--- config.mk ---
export PLATFORM = ihp-sg13g2
export DESIGN_NAME = game_flow_controller
export DESIGN_NICKNAME = d
export VERILOG_FILES = /design/src/rtl/galaga_pkg.sv /design/src/rtl/rise_detect.sv /design/src/rtl/game_flow_controller.sv
export SDC_FILE = /design/constraint.sdc
export NUM_CORES = 1
export LEC_CHECK = 0
export ABC_AREA = 1
export BUFFER_PORTS_ARGS = -buffer_cell sg13g2_buf_1
export CAP_MARGIN = 15
export CORE_MARGIN = 24
export CORE_UTILIZATION = 40
export DETAILED_ROUTE_END_ITERATION = 16
export HOLD_SLACK_MARGIN = 0.05
export PLACE_DENSITY = 0.69
export SETUP_SLACK_MARGIN = 0.05
export SLEW_MARGIN = 20
export SYNTH_ARGS = -nofsm -noshare
export SYNTH_HDL_FRONTEND = slang
export SYNTH_SLANG_ARGS = --single-unit
--- constraint.sdc ---
create_clock -name clk_i -period 3.3 [get_ports clk_i]
set_clock_uncertainty 0.2 [all_clocks]
set_input_delay 0.66 -clock clk_i [delete_from_list [all_inputs] [get_ports clk_i]]
set_output_delay 0.66 -clock clk_i [all_outputs]
set_load 0.02 [all_outputs]
--- src/rtl/galaga_pkg.sv ---
// rtl/galaga_pkg.sv - shared state encoding, default start key and grid index helper
package galaga_pkg;

  typedef enum logic [2:0] {
    S_START,
    S_PLAY,
    S_CLEAR,
    S_DYING,
    S_GAMEOVER
  } game_state_t;

  localparam logic [7:0] START_KEY_ENTER = 8'h28;

  // Flat alive-mask bit position of enemy (row, col) in a grid that is cols wide.
  function automatic int idx(input int row, input int col, input int cols);
    return row * cols + col;
  endfunction

endpackage

--- src/rtl/rise_detect.sv ---
// rtl/rise_detect.sv - registered rising-edge detector; rise_o lags the input rise by one clock
module rise_detect (
  input  logic clk_i,
  input  logic reset_i,
  input  logic d_i,
  output logic rise_o
);

  logic d_q;
  logic rise_q;

  always_ff @(posedge clk_i) begin
    if (reset_i) begin
      d_q    <= 1'b0;
      rise_q <= 1'b0;
    end else begin
      d_q    <= d_i;
      rise_q <= d_i & ~d_q;
    end
  end

  assign rise_o = rise_q;

endmodule

--- src/rtl/game_flow_controller.sv ---
// rtl/game_flow_controller.sv - Galaga game-flow FSM with enemy alive mask, score, lives and level
module game_flow_controller
  import galaga_pkg::*;
#(
  parameter int         ROWS         = 3,
  parameter int         COLS         = 6,
  parameter int         SCORE_W      = 8,
  parameter int         POINTS       = 1,
  parameter int         LIVES_INIT   = 3,
  parameter int         LIVES_W      = 2,
  parameter int         LEVEL_W      = 3,
  parameter int         MAX_LEVEL    = 4,
  parameter logic [7:0] START_KEY    = START_KEY_ENTER,
  parameter int         CLEAR_FRAMES = 120,
  parameter int         DEATH_FRAMES = 90,
  parameter int         TIMER_W      = 8
) (
  input  logic                      clk_i,
  input  logic                      reset_i,
  input  logic                      frame_clk_i,
  input  logic [7:0]                keycode_i,
  input  logic                      hit_valid_i,
  input  logic [$clog2(ROWS)-1:0]   hit_row_i,
  input  logic [$clog2(COLS)-1:0]   hit_col_i,
  input  logic                      player_hit_i,
  input  logic                      enemy_landed_i,
  output logic                      start_o,
  output logic                      play_o,
  output logic                      level_clear_o,
  output logic                      dying_o,
  output logic                      gameover_o,
  output logic                      won_o,
  output logic                      respawn_o,
  output logic [ROWS*COLS-1:0]      alive_mask_o,
  output logic [SCORE_W-1:0]        score_o,
  output logic [LIVES_W-1:0]        lives_o,
  output logic [LEVEL_W-1:0]        level_o
);

  localparam int MASK_W    = ROWS * COLS;
  localparam int SCORE_MAX = 2 ** SCORE_W - 1;

  game_state_t         state_q, state_d;
  logic [MASK_W-1:0]   mask_q, mask_d;
  logic [SCORE_W-1:0]  score_q, score_d;
  logic [LIVES_W-1:0]  lives_q, lives_d;
  logic [LEVEL_W-1:0]  level_q, level_d;
  logic [TIMER_W-1:0]  timer_q, timer_d;
  logic                won_q, won_d;
  logic                start_q, start_d, play_q, play_d, clear_q, clear_d;
  logic                dying_q, dying_d, over_q, over_d, respawn_q, respawn_d;

  logic                frame_tick, key_press;
  logic [MASK_W-1:0]   hit_onehot;
  logic                hit_in_range, kill;
  logic [SCORE_W-1:0]  score_sat;

  rise_detect u_frame_rise (
    .clk_i   (clk_i),
    .reset_i (reset_i),
    .d_i     (frame_clk_i),
    .rise_o  (frame_tick)
  );

  rise_detect u_key_rise (
    .clk_i   (clk_i),
    .reset_i (reset_i),
    .d_i     (keycode_i == START_KEY),
    .rise_o  (key_press)
  );

  assign hit_in_range = (int'(hit_row_i) < ROWS) && (int'(hit_col_i) < COLS);
  assign hit_onehot   = MASK_W'(1) << idx(int'(hit_row_i), int'(hit_col_i), COLS);
  assign kill         = hit_valid_i && hit_in_range && |(mask_q & hit_onehot);
  assign score_sat    = (int'(score_q) + POINTS >= SCORE_MAX) ? SCORE_W'(SCORE_MAX)
                                                              : score_q + SCORE_W'(POINTS);

  always_ff @(posedge clk_i) begin
    if (reset_i) begin
      state_q   <= S_START;
      mask_q    <= '1;
      score_q   <= '0;
      lives_q   <= LIVES_W'(LIVES_INIT);
      level_q   <= LEVEL_W'(1);
      timer_q   <= '0;
      won_q     <= 1'b0;
      start_q   <= 1'b1;
      play_q    <= 1'b0;
      clear_q   <= 1'b0;
      dying_q   <= 1'b0;
      over_q    <= 1'b0;
      respawn_q <= 1'b0;
    end else begin
      state_q   <= state_d;
      mask_q    <= mask_d;
      score_q   <= score_d;
      lives_q   <= lives_d;
      level_q   <= level_d;
      timer_q   <= timer_d;
      won_q     <= won_d;
      start_q   <= start_d;
      play_q    <= play_d;
      clear_q   <= clear_d;
      dying_q   <= dying_d;
      over_q    <= over_d;
      respawn_q <= respawn_d;
    end
  end

  always_comb begin
    state_d = state_q;
    mask_d  = mask_q;
    score_d = score_q;
    lives_d = lives_q;
    level_d = level_q;
    won_d   = won_q;
    timer_d = timer_q;
    unique case (state_q)
      S_START: begin
        if (key_press) begin
          state_d = S_PLAY;
          mask_d  = '1;
          score_d = '0;
          lives_d = LIVES_W'(LIVES_INIT);
          level_d = LEVEL_W'(1);
        end
      end
      S_PLAY: begin
        if (kill) begin
          mask_d  = mask_q & ~hit_onehot;
          score_d = score_sat;
        end
        // A death wins over an emptied mask, but the kill above still lands.
        if (player_hit_i | enemy_landed_i) begin
          state_d = S_DYING;
          lives_d = (lives_q == '0) ? '0 : lives_q - 1'b1;
        end else if (mask_d == '0) begin
          state_d = S_CLEAR;
        end
      end
      S_DYING: begin
        if (frame_tick) begin
          if (timer_q == TIMER_W'(DEATH_FRAMES - 1)) begin
            if (lives_q == '0) begin
              state_d = S_GAMEOVER;
              won_d   = 1'b0;
            end else begin
              state_d = (mask_q == '0) ? S_CLEAR : S_PLAY;
            end
          end else begin
            timer_d = timer_q + 1'b1;
          end
        end
      end
      S_CLEAR: begin
        if (frame_tick) begin
          if (timer_q == TIMER_W'(CLEAR_FRAMES - 1)) begin
            if (level_q == LEVEL_W'(MAX_LEVEL)) begin
              state_d = S_GAMEOVER;
              won_d   = 1'b1;
            end else begin
              state_d = S_PLAY;
              mask_d  = '1;
              level_d = (level_q == '1) ? level_q : level_q + 1'b1;
            end
          end else begin
            timer_d = timer_q + 1'b1;
          end
        end
      end
      S_GAMEOVER: begin
        if (key_press) begin
          state_d = S_START;
          won_d   = 1'b0;
        end
      end
      default: state_d = S_START;
    endcase
    if (state_d != state_q) timer_d = '0;
  end

  always_comb begin
    start_d   = (state_d == S_START);
    play_d    = (state_d == S_PLAY);
    clear_d   = (state_d == S_CLEAR);
    dying_d   = (state_d == S_DYING);
    over_d    = (state_d == S_GAMEOVER);
    respawn_d = (state_q == S_DYING) && (state_d != S_DYING) && (lives_q != '0);
  end

  assign start_o       = start_q;
  assign play_o        = play_q;
  assign level_clear_o = clear_q;
  assign dying_o       = dying_q;
  assign gameover_o    = over_q;
  assign won_o         = won_q;
  assign respawn_o     = respawn_q;
  assign alive_mask_o  = mask_q;
  assign score_o       = score_q;
  assign lives_o       = lives_q;
  assign level_o       = level_q;

endmodule

# After elaboration in Yosys (flattened, before gate mapping)
# Cells that the tools add are included.
# W data, S select, Z words.
[totals]
reg_bits = 53
in_bits = 19
output_inout_bits = 38
word_cells = 135
[classes]
add_sub_neg = 6
mul = 1
n_lt_le_gt_ge = 3
n_eq_ne = 29
shifts = 1
n_mux = 46
n_bitwise = 8
n_reduce_logical = 24
[op_table]
columns = ["cell", "count"]
rows = [
  ["$mux W18", 6],
  ["$mux W8", 7],
  ["$pmux W18 S3", 1],
  ["$mux W3", 15],
  ["$and A18 B18 Y18", 2],
  ["$logic_not A18 Y1", 2],
  ["$pmux W8 S2", 2],
  ["$ne A2 B2 Y1 const B", 10],
  ["$not A18 Y18", 1],
  ["$reduce_or A18 Y1", 1],
  ["$shl A1 B6 Y18 const A", 1],
  ["$add A8 B1 Y8 const B", 2],
  ["$eq A8 B7 Y1 const B", 2],
  ["$pmux W3 S5", 1],
  ["$eq A3 B2 Y1 const B", 4],
  ["$eq A3 B3 Y1 const B", 4],
  ["$reduce_and A5 Y1", 2],
  ["$add A8 B1 Y9 const B", 1],
  ["$ge A9 B8 Y1 const B", 1],
  ["$eq A8 B6 Y1 const B", 1],
  ["$mux W2", 4],
  ["$ne A2 B1 Y1 const B", 4],
  ["$reduce_and A8 Y1", 1],
  ["$reduce_bool A2 Y1", 4],
  ["other kinds (23)", 39],
]

# Depth between registers and ports, before layout
[depth]
depth_word = 15
depth_mapped = 27
depth_no_buf = 23

# Cells and area by module
# A second synthesis with hierarchy kept.
[hier_totals]
cells_unflattened = 483
hier_area_um2 = 6237.9
[by_module_without_submodules]
columns = ["mod", "instances", "cells_each", "area_per_inst_um2", "seq_area_each_um2"]
rows = [
  ["game_flow_controller", 1, 471, 5958.5, 2351.5],
  ["rise_detect", 2, 6, 139.7, 98.0],
]

# Least setup slack after synthesis
# Ideal clock, no wire load.
[synth_path]
path_type = "in2reg"
from = "in hit_row_i[0]"
to = "reg timer_q[0]"
setup_ps = 131
arrival_ps = 2428
t_required_ps = 2969
setup_slack_ps = 541
cell_stages = 24
n_path_buf = 6
cell_sequence = "buf_8 -> xnor2_1 -> nand2_2 -> nand3_1 -> buf_4 -> nand4_1 -> buf_4 -> buf_16 -> nor3_2 -> nor2_1 -> nand2_2 -> nor2_2 -> nand2_2 -> nand2_2 -> o21ai_1 -> nand2_1 -> nor2_2 -> nor2b_2 -> nand3_1 -> nand3_1 -> buf_4 -> nor2b_2 -> buf_8 -> nor3_2"
[synth_between]
elab_chain_cells = 14
elab_cells_between_ends = 19
classes_between = "add/sub: 1; mul: 1; order compare: 1; eq/ne: 1; shift: 1; mux: 5; bitwise: 3; reduce/logical: 6"
[synth_rtl]
columns = ["item", "line", "rtl"]
rows = [
  ["start: declaration", "game_flow_controller.sv:23", "input logic [$clog2(ROWS)-1:0] hit_row_i,"],
  ["$mul A2 B2 Y4", "galaga_pkg.sv:16", "return row * cols + col;"],
  ["$add A5 B3 Y6", "galaga_pkg.sv:16", ""],
  ["$shl A1 B6 Y18", "game_flow_controller.sv:73", "assign hit_onehot = MASK_W'(1) << idx(int'(hit_row_i), int'(hit_col_i), COLS);"],
  ["$and A18 B18 Y18", "game_flow_controller.sv:74", "assign kill = hit_valid_i && hit_in_range && |(mask_q & hit_onehot);"],
  ["$reduce_or A18 Y1", "game_flow_controller.sv:74", ""],
  ["$logic_and A1 B1 Y1", "game_flow_controller.sv:74", ""],
  ["$mux W18 *", "game_flow_controller.sv:129", "if (kill) begin"],
  ["$mux W18 *", "game_flow_controller.sv:118", "unique case (state_q)"],
  ["$logic_not A18 Y1 *", "game_flow_controller.sv:137", "end else if (mask_d == '0) begin"],
  ["$mux W3 *", "game_flow_controller.sv:137", ""],
  ["$mux W3 *", "game_flow_controller.sv:134", "if (player_hit_i | enemy_landed_i) begin"],
  ["$pmux W3 S5 *", "game_flow_controller.sv:118", ""],
  ["$ne A3 B3 Y1 *", "game_flow_controller.sv:179", "if (state_d != state_q) timer_d = '0;"],
  ["$reduce_or A2 Y1 (no line) *", "n/a", ""],
  ["end signal: assignment", "game_flow_controller.sv:99", "timer_q <= timer_d;"],
  ["end: declaration", "game_flow_controller.sv:48", "logic [TIMER_W-1:0] timer_q, timer_d;"],
]
# Mark *: on every way between the ends. The rest lies on a longest branch, timed or not. The select of a mux whose other input is x is not followed.
# A chain may end at the register's enable or synchronous reset.

# Worst setup path in the final report
[layout_path]
from = "in hit_row_i[1]"
to = "reg timer_q[7]"
# The elaborated chain is that of the path after synthesis.

==> impl_metrics.ini <==
[floorplan]
taps = 0
rows = 32
die_w_um = 174
die_area_um2 = 30300
ioPinCount = 57
core_um2 = 15200
start_util_pct = 41.7
die_h_um = 174

[sta]
drv_fanout = 0
fin_crit_ns = 3.08
worst_slack_ns = 0.216
worst_slew_pin_slew_ns = 0.450
setup_viol = 0
finalHoldViolCount = 0
max_freq_ghz = 0.324
rsz0062_at_grt = no
max_slew_margin_pct = 82.0
min_period_over_period_pct = 93.5
slew_viol_final = 0

[setup_path]
critPathMaxStageDelay_ns = 0.18
r2r-start = gameover_o
crit_path_start_kind = primary input
critPathBufInv = 6
cp_max_fo = 8
cpLargestDelayFamily = simple AND/OR/NAND/NOR gates
required_ns = 3.20
setup.worst_path.end = timer_q[7]
worstReg2RegEnd = timer_q[7]
critPathLaunch = hit_row_i[1]
r2r_slack_ns = 0.87
crit_type = in -> reg
cpMaxStageDelayCell = xor2_1
crit_arrival_ns = 2.98
reg2reg_depth = 16
cp_common_cell = nand3_1
crit_cells = 25
worstSetupEndpointType = flip-flop

[clocking]
clock_path_buffers = 2
clock-root-buffer = buf_4
clk_latency_ns = 0.24
cts_tree = done
h-tree-depth = 3
cts.sinks = 52
cts_made_buffers = 9
path_clk_slew_ns = 0.05

[power]
powerDensity_nw_per_um2 = 165
peakVddDrop_mv = 3.23
p_leak_nw = 512

[flow_run]
cap_violations = 0

[finish]
drive_above_1_share_pct = 8.33
stdcell_area_um2 = 7250
diodes = 0
synthToLayoutAreaGrowth_pct = 14.3
final_nets = 617

[synth]
synth_ff_type = dfrbpq_1
avgSynthCellArea_um2 = 13.4
seq_area_frac_synth_pct = 40.1
synth_area_leaders = dfrbpq_1 (40%), a21oi_1 (8.3%), nand2_1 (7.9%)
yosysUniqueCellTypes = 29
synth_top_cell_area_share_pct = 40.1
syn_inst = 473
synth_area_um2 = 6340
ys_warn_count = 1
ys_ff_latch = 52
yosysTopAreaCell = dfrbpq_1

[detailed_routing]
initialDrtViolationCount = 195
via_per_inst = 5.63
via_count = 3377
wl_metal2_um = 6710
drt-wirelength-per-cell_um = 21.7
drt_wl_total_um = 13000
ant_nets = 0
wl_metal4_um = 367
drc = 0
dr.pass1.iters = 4
dr_wl_metal3_um = 5920

[worst_hold_path]
worstHoldPathCells = 2
hold_path_class = reg -> reg

[placed_design]
gp_congestion = 0.516
numPortBuffers = 56
post-dp-hpwl_um = 10600
dp_worst_setup_slack_ns = -0.0841
place_area_um2 = 6990

[global_routing]
track_usage_pct = 5.82
grt_overflow = 0
grt_pass1_wl_um = 21100
grt_max_degree = 9
antenna_found_initial = 0
first_global_vias = 3414

[status]
status = finished clean
## layout make-up
| cell class | count | area (um2) |
|---|---|---|
| multi-input combinational | 351 | 3270 |
| inverter | 46 | 250 |
| clock buffer | 9 | 131 |
| timing repair buffer | 86 | 657 |
| sequential | 52 | 2550 |
| fill | 968 | 7960 |
| tie | 52 | 377 |
| clock inverter | 4 | 21.8 |
## what timing repair did
action	in CTS	in global routing
gates resized for setup	0	3
setup buffers	0	8
endpoints found under the hold margin	2	0
endpoints found under the setup margin	0	15
hold buffers	2	0
## synth_stat cells (all sizes together), types with 10 or more instances
library cell  instances
nand2                82
a21oi                58
dfrbpq               52
nor2                 51
inv                  46
o21ai                38
nand3                33
nor3                 28
buf                  23
xnor2                14
nand2b               10
nor2b                10
## how the worst min path moves through the flow
stage	start	endpoint	slack, ns
2_1_floorplan	u_frame_rise.d_q	u_frame_rise.rise_o	0.02
3_3_place_gp	u_key_rise.d_q	u_key_rise.rise_o	0.03
3_5_place_dp	u_key_rise.d_q	u_key_rise.rise_o	0.03
4_1_cts	score_o[7]	score_o[7]	0.11
5_1_grt	score_o[7]	score_o[7]	0.14
6_report	score_o[7]	score_o[7]	0.11
## cell usage in the layout (no fill, tap or decap), drive strengths merged
| master | instances |
|---|---|
| a21o | 7 |
| a21oi | 58 |
| and2 | 1 |
| and3 | 1 |
| buf | 93 |
| dfrbpq | 52 |
| dlygate4sd3 | 2 |
| inv | 50 |
| nand2 | 82 |
| nand2b | 10 |
| nand3 | 33 |
| nand3b | 1 |
| nand4 | 7 |
| nor2 | 51 |
| nor2b | 10 |
| nor3 | 28 |
| nor4 | 6 |
| o21ai | 38 |
| or2 | 2 |
| tiehi | 52 |
| xnor2 | 14 |
| xor2 | 2 |
## flip-flops by register name (all words and copies together), names as in the netlist, 2 cells and up
register and count:
alive_mask_o 18, score_o 8, timer_q 8, level_o 3, lives_o 2, state_q 2
## routing by layer
layer,part of all wire (%),track usage (%),up-vias
Metal1,-,-,1802
Metal2,52,14.1,1509
Metal3,46,9.58,66
Metal4,2.8,0.0727,0
Metal5,0,0,-
## cell families after synthesis
family                 share of synthesized area [%]
AND/OR/NAND/NOR                                 32.6
flip-flops                                      40.1
XOR/XNOR                                        3.66
buffers and inverters                           8.35
AO/OA/AOI/OAI                                   15.1
other                                          0.114
## worst reg2reg max path: cells and delay by family, from the launching register on
family	cells	stage delay, ns
AO/OA/AOI/OAI	1	0.08
flip-flops	1	0.24
buffers and inverters	3	0.24
AND/OR/NAND/NOR	11	1.42
XOR/XNOR	1	0.12
## report_power, final
group | internal [W] | switching, W
logic | 0.0000391 | 0.0000845
registers | 0.000824 | 0.00000696
clock network | 0.000104 | 0.000137
total | 0.000967 | 0.000229
## stage by stage
step | total power (W) | instances | util, % | TNS (ns) | hold WS (ns)
finish | 0.00120 | 600 | 47.7 | 0 | 0.112
global route | 0.00125 | 600 | 47.7 | 0 | 0.144
CTS | 0.00120 | 592 | 47.2 | 0 | 0.114
detailed placement | 0.000959 | 577 | 45.9 | -0.625 | 0.0280
global placement | 0.000955 | 577 | 45.9 | 0 | 0.0261
floorplan | 0.000940 | 524 | - | 0 | 0.0212
Note: power is estimated with default switching activity, not from simulation.
